[src/rtl/exp_subtractor.sv]
// exp_subtractor: quotient exponent path for the floating-point divider.
// Two-stage valid/ready pipeline computing exp_q = exp_a - exp_b + BIAS - norm_dec,
// saturated, with divide-by-zero, special-operand, overflow and underflow flags.
// Ports:
//   clk, rst            rising-edge clock, asynchronous active-high reset
//   in_valid/in_ready   input handshake (in_ready is combinational, no bubbles)
//   exp_a, exp_b        dividend / divisor biased exponents
//   norm_dec            1 = quotient mantissa needs a 1-bit left normalize
//   out_valid/out_ready output handshake; outputs hold while stalled
//   exp_q               biased quotient exponent (saturated)
//   ovf, unf, dbz, spec result flags, at most one high per beat
module exp_subtractor #(
  parameter int EW   = 8,
  parameter int BIAS = 127
) (
  input  logic          clk,
  input  logic          rst,
  input  logic          in_valid,
  output logic          in_ready,
  input  logic [EW-1:0] exp_a,
  input  logic [EW-1:0] exp_b,
  input  logic          norm_dec,
  output logic          out_valid,
  input  logic          out_ready,
  output logic [EW-1:0] exp_q,
  output logic          ovf,
  output logic          unf,
  output logic          dbz,
  output logic          spec
);
  // Two guard bits keep the full difference and bias range signed without wrap.
  localparam int DW = EW + 2;
  localparam logic [EW-1:0]        ONES   = '1;
  localparam logic [DW-1:0]        BIAS_W = DW'(BIAS);
  localparam logic signed [DW-1:0] R_MAX  = DW'(2**EW - 2);
  localparam logic signed [DW-1:0] R_ONE  = DW'(1);
  logic          s2_adv, s1_adv, load1, load2;
  logic          s1_valid_q, s1_valid_d;
  logic [DW-1:0] s1_d_q, s1_d_d;
  logic          s1_nd_q, s1_nd_d;
  logic          s1_spec_q, s1_spec_d;
  logic          s1_za_q, s1_za_d;
  logic          s1_zb_q, s1_zb_d;
  logic          s2_valid_q, s2_valid_d;
  logic [EW-1:0] s2_exp_q, s2_exp_d;
  logic          s2_ovf_q, s2_ovf_d;
  logic          s2_unf_q, s2_unf_d;
  logic          s2_dbz_q, s2_dbz_d;
  logic          s2_spec_q, s2_spec_d;
  logic [DW-1:0] r;
  logic          is_ovf, is_unf, normal, f_dbz, f_ovf, f_unf;
  logic [EW-1:0] res;
  always_comb begin
    s2_adv     = ~s2_valid_q | out_ready;
    s1_adv     = ~s1_valid_q | s2_adv;
    in_ready   = s1_adv;
    load1      = s1_adv & in_valid;
    load2      = s2_adv & s1_valid_q;
    s1_valid_d = s1_adv ? in_valid : s1_valid_q;
    s1_d_d     = load1 ? {2'b00, exp_a} - {2'b00, exp_b} : s1_d_q;
    s1_nd_d    = load1 ? norm_dec : s1_nd_q;
    s1_spec_d  = load1 ? (exp_a == ONES) | (exp_b == ONES) : s1_spec_q;
    s1_za_d    = load1 ? exp_a == '0 : s1_za_q;
    s1_zb_d    = load1 ? exp_b == '0 : s1_zb_q;
    r          = s1_d_q + BIAS_W - {{(DW-1){1'b0}}, s1_nd_q};
    is_ovf     = $signed(r) > R_MAX;
    is_unf     = $signed(r) < R_ONE;
    // Zero dividend outranks divide-by-zero so 0/0 leaves with no flags.
    normal     = ~s1_spec_q & ~s1_za_q & ~s1_zb_q;
    f_dbz      = ~s1_spec_q & ~s1_za_q & s1_zb_q;
    f_ovf      = normal & is_ovf;
    f_unf      = normal & ~is_ovf & is_unf;
    res        = (s1_spec_q | f_dbz | f_ovf) ? ONES :
                 (s1_za_q | f_unf) ? '0 : r[EW-1:0];
    s2_valid_d = s2_adv ? s1_valid_q : s2_valid_q;
    s2_exp_d   = load2 ? res : s2_exp_q;
    s2_ovf_d   = load2 ? f_ovf : s2_ovf_q;
    s2_unf_d   = load2 ? f_unf : s2_unf_q;
    s2_dbz_d   = load2 ? f_dbz : s2_dbz_q;
    s2_spec_d  = load2 ? s1_spec_q : s2_spec_q;
  end
  always_ff @(posedge clk or posedge rst) begin
    if (rst) begin
      s1_valid_q <= 1'b0;
      s1_d_q     <= '0;
      s1_nd_q    <= 1'b0;
      s1_spec_q  <= 1'b0;
      s1_za_q    <= 1'b0;
      s1_zb_q    <= 1'b0;
      s2_valid_q <= 1'b0;
      s2_exp_q   <= '0;
      s2_ovf_q   <= 1'b0;
      s2_unf_q   <= 1'b0;
      s2_dbz_q   <= 1'b0;
      s2_spec_q  <= 1'b0;
    end else begin
      s1_valid_q <= s1_valid_d;
      s1_d_q     <= s1_d_d;
      s1_nd_q    <= s1_nd_d;
      s1_spec_q  <= s1_spec_d;
      s1_za_q    <= s1_za_d;
      s1_zb_q    <= s1_zb_d;
      s2_valid_q <= s2_valid_d;
      s2_exp_q   <= s2_exp_d;
      s2_ovf_q   <= s2_ovf_d;
      s2_unf_q   <= s2_unf_d;
      s2_dbz_q   <= s2_dbz_d;
      s2_spec_q  <= s2_spec_d;
    end
  end
  assign out_valid = s2_valid_q;
  assign exp_q     = s2_exp_q;
  assign ovf       = s2_ovf_q;
  assign unf       = s2_unf_q;
  assign dbz       = s2_dbz_q;
  assign spec      = s2_spec_q;
endmodule

[config.mk]
export PLATFORM = asap7
export DESIGN_NAME = exp_subtractor
export DESIGN_NICKNAME = d
export VERILOG_FILES = /design/src/rtl/exp_subtractor.sv
export SDC_FILE = /design/constraint.sdc
export NUM_CORES = 1
export LEC_CHECK = 0
export CORE_MARGIN = 2
export CORE_UTILIZATION = 60
export CORNER = WC
export DETAILED_ROUTE_END_ITERATION = 16
export DONT_BUFFER_PORTS = 1
export GPL_ROUTABILITY_DRIVEN = 1
export PLACE_DENSITY = 0.89
export SLEW_MARGIN = 20
export SYNTH_ARGS = -nofsm -noshare
export SYNTH_HDL_FRONTEND = slang
export SYNTH_SLANG_ARGS = --single-unit
[constraint.sdc]
# times in ps, capacitances in fF
create_clock -name clk -period 500 [get_ports clk]
set_input_delay 25 -clock clk [delete_from_list [all_inputs] [get_ports clk]]
set_output_delay 25 -clock clk [all_outputs]
set_load 3 [all_outputs]
==> flow_summary.rst, run 1 <==
.. list-table::
   :header-rows: 1

   * - Metric
     - Value
   * - Cell count after synthesis
     - 199
   * - M3 WL post-DR
     - 256 um
   * - Clock H-tree levels
     - 1
   * - Worst supply voltage drop on vdd
     - between 1500 and 2000 uV
   * - Run status
     - completed
   * - Number of library cell types mapped by synthesis
     - 37
   * - Crit path capture type
     - flip-flop
   * - CTS root buf
     - BUFx2
   * - Detailed-route wire length per cell
     - 1.683 um
   * - Leakage power of the design
     - between 0.2 and 0.3 uW
   * - Arrival time of data at the critical path endpoint
     - 503 ps
   * - Fraction of final layout cells with drive strength greater than 1
     - 36.86%
   * - Placed wire-length estimate after detailed placement
     - 413.7 um
   * - Routability congestion estimate from global placement
     - 0.5856
   * - DRT M2 WL
     - 162 um
   * - X dimension of the die
     - 10.77 um
   * - P per Cell Area
     - 4894 nW/um2
   * - Insertion delay to the later sink of the worst-skew pair
     - around 75 ps
   * - Total track usage
     - 5.566%
   * - Total power after layout
     - between 150 and 200 uW
   * - Most instantiated flip-flop cell in the synthesis netlist
     - DFFASRHQNx1
   * - CTS tree
     - built
   * - M3 Resource Use GR
     - between 10% and 20%
   * - Highest net fanout along the worst path
     - 3
   * - Clock period minus worst slack
     - between 400 and 500 ps
   * - Fin area
     - 32.22 um2
   * - I/O Buffers
     - 0
   * - M4 WL
     - 70 um
   * - Worst path required time
     - approximately 570 ps
   * - Final sum of negative setup slack
     - 0 ps
   * - Vertical extent of the die
     - 10.77 um
   * - Number of global-route vias before repair
     - roughly 1900
   * - Register name with the most flops
     - s1_d_q
   * - Total gr overflow
     - 0
   * - Count of nets after finishing
     - 281
   * - Maximum number of pins on one net before global-route repair
     - 18
   * - Setup repair after global routing missed its margin
     - no
   * - Setup Crit Path Kind
     - primary input to flip-flop
   * - Via Count
     - 1954
   * - M2 usage in global routing
     - 9.902%
   * - R2r setup slk
     - 92 ps
   * - Detailed-route vias per instance
     - 6.449
   * - Die outline area
     - between 100 and 150 um2
   * - Synth Cell Area
     - 27.47 um2
   * - Worst rel slew slack
     - between 50% and 60%
   * - Number of warnings printed during yosys synthesis
     - 1
   * - Detailed router's first-iteration violation count
     - 47
   * - Number of top-level design ports
     - 35
   * - Clk slew on worst S/H paths
     - 66 ps
   * - Number of flip-flops in the largest register
     - 9
   * - Count of standard-cell rows
     - 24
   * - Measured slew at the worst slew-check pin
     - around 140 ps
   * - Clock net sink count
     - 27
   * - Grt peak-use layer
     - M3
   * - Final cycle utilization of the critical path
     - a little under nine tenths
   * - Max-cap violations
     - 0
   * - Fraction of the yosys area taken by sequential cells
     - 37.26%
   * - Effective utilization at floorplan
     - 63.31%
   * - Share of synthesized registers carrying an async set or reset
     - between 90% and 100%
   * - Final routed wirelength across all metal layers
     - 510 um
   * - Finished Core Util
     - 74.26%
   * - Most used cells in the layout excluding fill and tap cells
     - 36 x INVx1, 36 x BUFx2, 27 x DFFASRHQNx1, 27 x TIEHIx1, 15 x OA21x2
   * - Maximum clock insertion buffer count
     - 2
   * - Length of the first detailed-routing pass in iterations
     - 4
   * - Final number of hold-violating endpoints
     - 0
   * - Post-route DRC
     - 0
   * - Synthesis-stage register bit count
     - 27
   * - Type of the most critical hold path
     - primary input to flip-flop
   * - Slew Limit Fails
     - 0
   * - Number of endpoints failing setup at the final stage
     - 0
   * - Area after DPL
     - 29.76 um2
   * - Global-route M4 utilization
     - under 10%
   * - First-pass GRT wire length
     - 829 um
   * - Average size of a mapped cell
     - 0.1380 um2
   * - Final antenna diode count
     - 0
   * - Worst Skew
     - 7.949 ps
   * - Std-Cell Core Area
     - 43.39 um2
   * - Achievable frequency
     - 2335 MHz
   * - TritonCTS buffer count
     - 3
   * - Routed Antenna Nets
     - 0
   * - Type of origin of the critical path
     - primary input
   * - Area Growth Syn to Fin
     - 17.30%
## routing by layer
metal / vias to the layer above / share of wire, %
M7: - / 0
M6: 0 / 0
M5: 0 / 4.1
M4: 24 / 14
M3: 102 / 50
M2: 1072 / 32
M1: 756 / -
## Yosys cell counts (4+ instances only)
cell type    instances  share of area (%)
AO21x1              12                3.8
OA21x2              15                5.6
FAx1                 4                3.0
AND3x1               7                2.2
BUFx2                4                1.1
OA22x2               5                2.7
INVx1               36                5.7
AND2x2               6                1.9
XNOR2x2              8                4.7
OAI21x1              4                1.7
NOR2x1               4                1.3
OA211x2              7                3.0
XOR2x2               4                2.3
DFFASRHQNx1         27                 37
NAND2x1             14                4.5
## stage by stage
stage,setup WS [ps],cells,hold slack (ps)
floorplan,32.71,225,17.52
global placement,25.12,271,18.65
detailed placement,16.95,271,19.64
CTS,77.56,303,1.159
global route,60.74,303,1.051
finish,71.76,303,2.652
## repair_timing
| action | CTS | global route |
|---|---|---|
| hold endpoints to repair | 25 | 0 |
| hold buffers | 28 | 0 |
| resized for setup | 0 | 0 |
| setup buffers | 0 | 0 |
## power breakdown
part | internal [uW] | leakage (uW) | switching [uW]
Sequential | 55.7 | 0.0692 | 9.88
Combinational | 35.0 | 0.199 | 31.4
Clock | 11.5 | 0.00707 | 14.0
## final cells by class
| class | instances | area [um2] |
|---|---|---|
| multi-input combinational | 127 | 14.92 |
| fill | 212 | 11.17 |
| sequential | 27 | 10.24 |
| timing repair buffer | 33 | 2.406 |
| inverter | 37 | 1.662 |
| tap | 48 | 1.400 |
| tie | 27 | 1.181 |
| clock buffer | 4 | 0.4228 |
## logic make-up (layout without fill, tap and decap cells)
kind of cell / Yosys count / in the layout / synth area share, %
other: 1 / 27 / 0.1592
buffers and inverters: 44 / 74 / 8.280
xor gates and xnor gates: 12 / 12 / 7.006
adders and majority gates: 7 / 7 / 4.406
and+or+nand+nor: 50 / 50 / 17.30
AOI/OAI and AO/OA: 58 / 58 / 25.58
DFF: 27 / 27 / 37.26
## worst paths after layout
kind                                startpoint               endpoint  cells past startpoint
hold / removal                       out_ready  s1_d_q[8]$_DFFE_PP0P_                      3
setup reg to reg           s1_nd_q$_DFFE_PP0P_   exp_q[3]$_DFFE_PP0P_                      5
setup / recovery                      exp_b[0]  s1_d_q[7]$_DFFE_PP0P_                     13
hold reg to reg                unf$_DFFE_PP0P_        unf$_DFFE_PP0P_                      1
max in group asynchronous                  rst    s1_nd_q$_DFFE_PP0P_                      4
min in group asynchronous                  rst        ovf$_DFFE_PP0P_                      4
## critical path, stage by stage
cell and delay (ps):
BUFx2 29, AND2x2 36, FAx1 32, INVx1 28, FAx1 35, INVx1 27
FAx1 41, INVx1 29, FAx1 46, MAJx2 50, MAJx2 35, XNOR2x2 51
OA21x2 36
No activity file was read; power rests on OpenSTA's default activity.
==> inputs of run 2 (changes only) <==
--- a/config.mk
+++ b/config.mk
@@ -12,6 +12,7 @@
 export DONT_BUFFER_PORTS = 1
 export GPL_ROUTABILITY_DRIVEN = 1
 export PLACE_DENSITY = 0.89
+export REMOVE_ABC_BUFFERS = 1
 export SLEW_MARGIN = 20
 export SYNTH_ARGS = -nofsm -noshare
 export SYNTH_HDL_FRONTEND = slang
==> run 2 against run 1 <==
Setup slack worse by 1.8 ps. Via count is 0.92% lower. Global-route usage is 0.21 points higher. Design area is 0.50% higher. Critical path depth stayed put. Sequential power hardly changed. Hold slack worse by 1.2 ps. Clock power is 2% higher. Core utilization is 0.37 points higher. Register-to-register slack worse by 14 ps. Count of clock-buffer cells in the layout stayed put. Die area stayed put.
==> flow_summary.rst, run 2 (synthesis gave the netlist of run 1 again) <==
.. list-table::
   :header-rows: 1

   * - Metric
     - Value
   * - Arrival time of data at the critical path endpoint
     - 508 ps (+5 ps)
   * - Placed wire-length estimate after detailed placement
     - 414 um (about the same)
   * - Area Growth Syn to Fin
     - 17.89%
   * - Setup slack after placement
     - 13.67 ps (-3.275 ps)
   * - Worst Slack Setup Final
     - 69.95 ps (-1.819 ps)
   * - Detailed-route vias per instance
     - 6.348 (-1.6%)
   * - Finished Core Util
     - 74.63% (+0.37 points)
   * - Setup Crit Path Kind
     - primary input to flip-flop
   * - Hold Worst Slack
     - 1.416 ps (-1.236 ps)
   * - Most common library cell in the layout ignoring fill and taps
     - BUFx2
   * - Clock H-tree levels
     - 1 (unchanged)
   * - Length of the first detailed-routing pass in iterations
     - 4 (unchanged)
   * - Slew Limit Fails
     - 0 (unchanged)
   * - Maximum number of pins on one net before global-route repair
     - 16 (-2)
   * - Fraction of final layout cells with drive strength greater than 1
     - 37.35% (+0.49 points)
   * - Worst Path Buf+Inv
     - 4 (unchanged)
   * - Effective utilization at floorplan
     - 63.31% (unchanged)
   * - Type of the most critical hold path
     - primary input to flip-flop
   * - Std-Cell Core Area
     - 43.39 um2 (unchanged)
   * - Worst rel slew slack
     - 56.87% (+0.16 points)
   * - CP Cell Sequence
     - BUFx2, AND2x2, FAx1, INVx1, FAx1, INVx1, FAx1, INVx1, FAx1, MAJx2, MAJx2, XNOR2x2, OA21x2
   * - I/O Buffers
     - 0 (unchanged)
   * - Vertical extent of the die
     - 10.77 um (unchanged)
   * - Routability congestion estimate from global placement
     - 0.5753 (-1.8%)
   * - Insertion delay to the later sink of the worst-skew pair
     - 77 ps (+2 ps)
   * - Count of standard-cell rows
     - 24 (unchanged)
   * - TritonCTS buffer count
     - 3 (unchanged)
   * - Type of origin of the critical path
     - primary input
   * - Die outline area
     - 115.9 um2 (unchanged)
   * - X dimension of the die
     - 10.77 um (unchanged)
   * - Max-cap violations
     - 0 (unchanged)
   * - Run status
     - completed
   * - Final sum of negative setup slack
     - 0 ps (unchanged)
   * - P per Cell Area
     - 4893 nW/um2 (about the same)
   * - Filler cell count in the final layout
     - 219 (+3.3%)
   * - Slowest stage cell on the critical path
     - MAJx2
   * - Number of flip-flops in the largest register
     - 9 (unchanged)
   * - Most used cells in the layout excluding fill and tap cells
     - 37 x BUFx2, 36 x INVx1, 27 x DFFASRHQNx1, 27 x TIEHIx1, 15 x OA21x2
   * - Measured slew at the worst slew-check pin
     - 138.0 ps (-0.5056 ps)
   * - Final cycle utilization of the critical path
     - 86.01% (+0.36 points)
   * - Detailed router's first-iteration violation count
     - 44 (-6.4%)
   * - Worst path required time
     - 578 ps (+3 ps)
   * - Count of nets after finishing
     - 283 (+0.71%)
   * - Final routed wirelength across all metal layers
     - 522 um (+2.4%)
   * - Most numerous cell on the critical path
     - FAx1
   * - Worst supply voltage drop on vdd
     - 1240 uV (-19%)
   * - CTS root buf
     - BUFx2
   * - Number of endpoints failing setup at the final stage
     - 0 (unchanged)
   * - R2r setup slk
     - 78 ps (-14 ps)
   * - First-pass GRT wire length
     - 870 um (+4.9%)
   * - Post-route DRC
     - 0 (unchanged)
   * - Via Count
     - 1936 (-0.92%)
   * - Setup repair after global routing missed its margin
     - no
   * - Number of top-level design ports
     - 35 (unchanged)
   * - Total power after layout
     - 158.4 uW (+0.47%)
   * - Clock period minus worst slack
     - 430.1 ps (+1.819 ps)
   * - Clk slew on worst S/H paths
     - 70 ps (+4 ps)
   * - Register name with the most flops
     - s1_d_q
   * - Crit path capture type
     - flip-flop
   * - Total track usage
     - 5.771% (+0.21 points)
   * - M3 WL post-DR
     - 263 um (+2.7%)
   * - Maximum clock insertion buffer count
     - 2 (unchanged)
   * - Gate family responsible for the most delay along the worst path
     - adder cells
   * - M4 WL
     - 75 um (+7.1%)
   * - Final antenna diode count
     - 0 (unchanged)
   * - Total gr overflow
     - 0 (unchanged)
   * - Biggest cell delay along the critical path
     - 53 ps (+2 ps)
   * - Routed Antenna Nets
     - 0 (unchanged)
   * - Detailed-route wire length per cell
     - 1.711 um (+1.7%)
   * - Leakage power of the design
     - 0.2793 uW (+1.3%)
   * - Worst Skew
     - 9.266 ps (+1.318 ps)
   * - Highest net fanout along the worst path
     - 3 (unchanged)
   * - Achievable frequency
     - 2325 MHz (-0.42%)
   * - DRT M2 WL
     - 161 um (-0.62%)
   * - Number of global-route vias before repair
     - 1880 (-1.3%)
   * - Final number of hold-violating endpoints
     - 0 (unchanged)
   * - Clock net sink count
     - 27 (unchanged)
   * - CTS tree
     - built
==> run 2: power by group <==
part           total (uW)  internal (uW)  switching [uW]
registers            65.7           55.7            9.93
logic                66.7           35.1            31.4
clock network        26.0           11.5            14.6
==> run 2: worst paths after layout <==
check / startpoint / end / cells past startpoint
max: exp_b[0] / s1_d_q[7]$_DFFE_PP0P_ / 13
min: out_ready / s1_valid_q$_DFFE_PP0P_ / 3
max reg2reg: s1_valid_q$_DFFE_PP0P_ / s1_nd_q$_DFFE_PP0P_ / 5
min reg2reg: unf$_DFFE_PP0P_ / unf$_DFFE_PP0P_ / 1
max in group asynchronous: rst / s1_d_q[5]$_DFFE_PP0P_ / 4
min in group asynchronous: rst / spec$_DFFE_PP0P_ / 4
==> run 2: timing repair <==
item | in CTS | in global routing
hold buffers | 29 | 2
hold endpoints to repair | 27 | 2
setup endpoints to repair | 0 | 0
setup buffers | 0 | 0
gates resized for setup | 0 | 0
==> run 2: per-stage QoR <==
step                      std cells  instance area, um2
after floorplan                 218               27.99
after global placement          270               29.70
after detailed placement        270               29.70
after CTS                       303               32.24
after global routing            305               32.38
final                           305               32.38
==> run 2: layout make-up <==
cell class | instances | area, um2 | share of cell area [%]
sequential | 27 | 10.24 | 31.61
multi-input combinational | 127 | 14.92 | 46.06
timing repair buffer | 35 | 2.566 | 7.924
inverter | 37 | 1.662 | 5.133
tap | 48 | 1.400 | 4.322
clock buffer | 4 | 0.4228 | 1.306
tie | 27 | 1.181 | 3.647
==> run 2: layer usage <==
layer	GRT usage, %	vias up	part of all wire [%]
M2	10.70	1025	31
M1	-	759	-
M3	12.17	129	50
M7	0	-	0
M5	2.051	0	4.0
M6	0	0	0
M4	3.168	23	14
==> run 2: tightest hold or removal path, delay by kind of cell <==
kind          cells  cell delay [ps]
buf+inv           1               48
simple gates      2               41
==> inputs of run 3 (changes only) <==
--- a/config.mk
+++ b/config.mk
@@ -5,6 +5,7 @@
 export SDC_FILE = /design/constraint.sdc
 export NUM_CORES = 1
 export LEC_CHECK = 0
+export ABC_AREA = 1
 export CORE_MARGIN = 2
 export CORE_UTILIZATION = 60
 export CORNER = WC
==> run 3 against run 2 <==
Synthesized cell count increased by 13%. Routed wire length decreased by 3.3%. Largest power group unchanged. Critical endpoint is now exp_q[6]$_DFFE_PP0P_. Core utilization increased by 1.9 points. Highest routed layer unchanged.
==> flow_summary.rst, run 3 <==
.. list-table::
   :header-rows: 1

   * - Metric
     - Value
   * - Run status
     - completed
   * - Hold path start
     - exp_b[5]
   * - Worst Skew
     - 9.876 ps (+0.6091 ps)
   * - Synthesis-stage register bit count
     - 27 (unchanged)
   * - Detailed-route wire length per cell
     - 1.490 um (-13%)
   * - Type of the most critical hold path
     - primary input to flip-flop
   * - Length of the first detailed-routing pass in iterations
     - 4 (unchanged)
   * - Most instantiated flip-flop cell in the synthesis netlist
     - DFFASRHQNx1
   * - Maximum clock insertion buffer count
     - 2 (unchanged)
   * - Highest net fanout along the worst path
     - 7 (+4)
   * - TritonCTS buffer count
     - 3 (unchanged)
   * - Post-route DRC
     - 0 (unchanged)
   * - Via Count
     - 2049 (+5.8%)
   * - Detailed-route vias per instance
     - 6.044 (-4.8%)
   * - Std-Cell Core Area
     - 44.09 um2 (+1.6%)
   * - M4 WL
     - 70 um (-6.7%)
   * - Number of cells upsized or downsized after cts
     - 0 (unchanged)
   * - Worst path required time
     - 550 ps (-27 ps)
   * - Placed Cells incl. Taps
     - 302 (+12%)
   * - Count of standard-cell rows
     - 24 (unchanged)
   * - Vertical extent of the die
     - 10.87 um (+0.99%)
   * - Number of warnings printed during yosys synthesis
     - 1 (unchanged)
   * - Final number of hold-violating endpoints
     - 0 (unchanged)
   * - Ranking of synthesized cells by instance count
     - 47 x INVx1, 30 x NOR2x1, 27 x DFFASRHQNx1
   * - Type of origin of the critical path
     - flip-flop
   * - Clock H-tree levels
     - 1 (unchanged)
   * - Number of flip-flops in the largest register
     - 9 (unchanged)
   * - Count of nets after finishing
     - 317 (+12%)
   * - Number of buffers inserted to repair setup after CTS
     - 0 (unchanged)
   * - Cell count of the worst hold path
     - 4 (+1)
   * - Final antenna diode count
     - 0 (unchanged)
   * - Slew Limit Fails
     - 0 (unchanged)
   * - Routed Antenna Nets
     - 0 (unchanged)
   * - Number of endpoints failing setup at the final stage
     - 0 (unchanged)
   * - Placed wire-length estimate after detailed placement
     - 401.4 um (-3.0%)
   * - Leakage power of the design
     - 0.2866 uW (+2.6%)
   * - Max-cap violations
     - 0 (unchanged)
   * - First-pass GRT wire length
     - 868 um (-0.23%)
   * - Total track usage
     - 5.346% (-0.43 points)
   * - Fraction of final layout cells with drive strength greater than 1
     - 24.40% (-13 points)
   * - Worst supply voltage drop on vdd
     - 1412 uV (+14%)
   * - Final sum of negative setup slack
     - 0 ps (unchanged)
   * - Most common library cell in the layout ignoring fill and taps
     - INVx1
   * - Die outline area
     - 118.2 um2 (+2.0%)
   * - P per Cell Area
     - 5131 nW/um2 (+4.9%)
   * - Clock net sink count
     - 27 (unchanged)
   * - CTS root buf
     - BUFx2
   * - Crit Reg-Reg Startpoint
     - s1_d_q[1]$_DFFE_PP0P_
   * - Top-area cell type share of the netlist area
     - 36.11% (-1.2 points)
   * - Number of global-route vias before repair
     - 1992 (+6.0%)
   * - Depth of the worst register-to-register path
     - 9 (+4)
   * - DRT M2 WL
     - 167 um (+3.7%)
   * - Worst rel slew slack
     - 56.75% (-0.11 points)
   * - Clk slew on worst S/H paths
     - 70 ps (about the same)
   * - Setup repair after global routing missed its margin
     - no
   * - Setup Crit Path Kind
     - flip-flop to flip-flop
   * - Most used cells in the layout excluding fill and tap cells
     - 47 x INVx1, 41 x BUFx2, 30 x NOR2x1, 27 x DFFASRHQNx1, 27 x TIEHIx1
   * - M3 WL post-DR
     - 250 um (-4.9%)
   * - Synth Cell Area
     - 28.34 um2 (+3.2%)
   * - Area Growth Syn to Fin
     - 19.08%
   * - Filler-free cell count of the finished design
     - 339 (+11%)
   * - Hold Worst Slack
     - 5.773 ps (+4.357 ps)
   * - Final cycle utilization of the critical path
     - 94.49% (+8.5 points)
   * - Number of library cell types mapped by synthesis
     - 35 (-5.4%)
   * - Final routed wirelength across all metal layers
     - 505 um (-3.3%)
   * - Average size of a mapped cell
     - 0.1260 um2 (-8.7%)
   * - Share of synthesized registers carrying an async set or reset
     - 100.0% (unchanged)
   * - Global-route M4 utilization
     - 2.058% (-1.1 points)
   * - Number of top-level design ports
     - 35 (unchanged)
   * - Top-count cell post-synth
     - INVx1
   * - Routability congestion estimate from global placement
     - 0.5849 (+1.7%)
   * - Maximum number of pins on one net before global-route repair
     - 21 (+5)
   * - M2 usage in global routing
     - 10.68% (-0.023 points)
   * - Arrival time of data at the critical path endpoint
     - 523 ps (+15 ps)
   * - Critical path origin
     - s1_d_q[1]$_DFFE_PP0P_
   * - Cell count after synthesis
     - 225 (+13%)
   * - Achievable frequency
     - 2117 MHz (-9.0%)
   * - Detailed router's first-iteration violation count
     - 33 (-25%)
   * - Measured slew at the worst slew-check pin
     - 138.4 ps (+0.3636 ps)
   * - Effective utilization at floorplan
     - 64.29% (+0.98 points)
   * - M3 Resource Use GR
     - 11.47% (-0.70 points)
   * - Library cell with the largest summed area after synthesis
     - DFFASRHQNx1
   * - Insertion delay to the later sink of the worst-skew pair
     - 76 ps (about the same)
   * - Total gr overflow
     - 0 (unchanged)
   * - Clock period minus worst slack
     - 472.4 ps (+42.38 ps)
   * - Register name with the most flops
     - s1_d_q
   * - CTS tree
     - built
   * - X dimension of the die
     - 10.87 um (+0.99%)
   * - Crit path capture type
     - flip-flop
   * - Fraction of the yosys area taken by sequential cells
     - 36.11% (-1.2 points)
   * - Grt peak-use layer
     - M3
   * - Leading cell types by total area after synthesis
     - DFFASRHQNx1 36%, NOR2x1 9.3%, INVx1 7.3%, NAND2x1 6.5%, AO21x1 5.6%
   * - I/O Buffers
     - 0 (unchanged)
==> run 3: cell count changes after synthesis, sizes merged, moves of 5 or more <==
| cell | change |
|---|---|
| AO21 | +7 |
| XNOR2 | -6 |
| OA211 | -7 |
| NAND3 | +5 |
| AOI21 | +9 |
| INV | +12 |
| NOR2 | +29 |
| NAND2 | +10 |
| OA21 | -11 |
| OA22 | -5 |
==> run 3: where the power goes <==
part / switching (uW) / total (uW) / internal [uW]
sequential: 7.85 / 64.4 / 56.5
clock: 14.3 / 25.8 / 11.5
combinational: 50.8 / 82.9 / 31.9
==> run 3: final cells by class <==
cell class	count	area [um2]
multi-input cells	144	15.35
fillers	234	10.34
flip-flops and latches	27	10.24
repair buffers	40	2.945
inverters	49	2.216
well taps	48	1.400
tie cells	27	1.181
clock buffers	4	0.4228
==> run 3: path summary, 6_finish.rpt <==
path,to,slack (ps)
setup reg to reg,exp_q[6]$_DFFE_PP0P_,28
setup / recovery,exp_q[6]$_DFFE_PP0P_,28
min in group asynchronous,unf$_DFFE_PP0P_,8
hold / removal,s1_d_q[5]$_DFFE_PP0P_,6
max in group asynchronous,s1_d_q[4]$_DFFE_PP0P_,437
hold reg to reg,dbz$_DFFE_PP0P_,81
==> run 3: kinds of logic (layout without fill, tap and decap cells) <==
| kind of cell | Yosys count | after routing | share of synthesized area [%] |
|---|---|---|---|
| AND/OR/NAND/NOR | 88 | 88 | 30.86 |
| buffers and inverters | 53 | 93 | 9.568 |
| AO/OA/AOI/OAI | 48 | 48 | 18.16 |
| flip-flops | 27 | 27 | 36.11 |
| adder cells (fa/ha/maj) | 4 | 4 | 2.881 |
| XOR/XNOR | 4 | 4 | 2.263 |
| other | 1 | 27 | 0.1543 |
==> run 3: stage by stage <==
step | power (uW) | util (%) | setup slack, ps | cell area [um2]
final | 173.2 | 76.55 | 27.56 | 33.75
after global routing | 181.1 | 76.55 | 5.244 | 33.75
after CTS | 174.4 | 76.55 | 22.67 | 33.75
after detailed placement | 144.1 | 70.14 | 1.469 | 30.92
after global placement | 142.8 | 70.14 | 13.60 | 30.92
after floorplan | 135.7 | - | -14.43 | 28.99
==> run 3: worst max-delay path, cell delays in order, from the launching register on <==
cell         delay (ps)
DFFASRHQNx1         146
NAND2x2              52
NOR2x2               34
NAND2x2              24
NOR2x1               21
NAND2x1              30
AOI21x1              30
AOI21x1              63
NAND2x1              27
AOI21x1              20
==> run 3: what timing repair did <==
item,4_1_cts,5_1_grt
hold buffers,33,0
endpoints found under the setup margin,0,0
endpoints found under the hold margin,26,0
==> run 3: layer usage <==
metal,vias to the layer above,part of all wire [%]
M7,-,0
M1,801,-
M6,0,0
M4,19,14
M5,0,3.2
M3,145,50
M2,1084,33
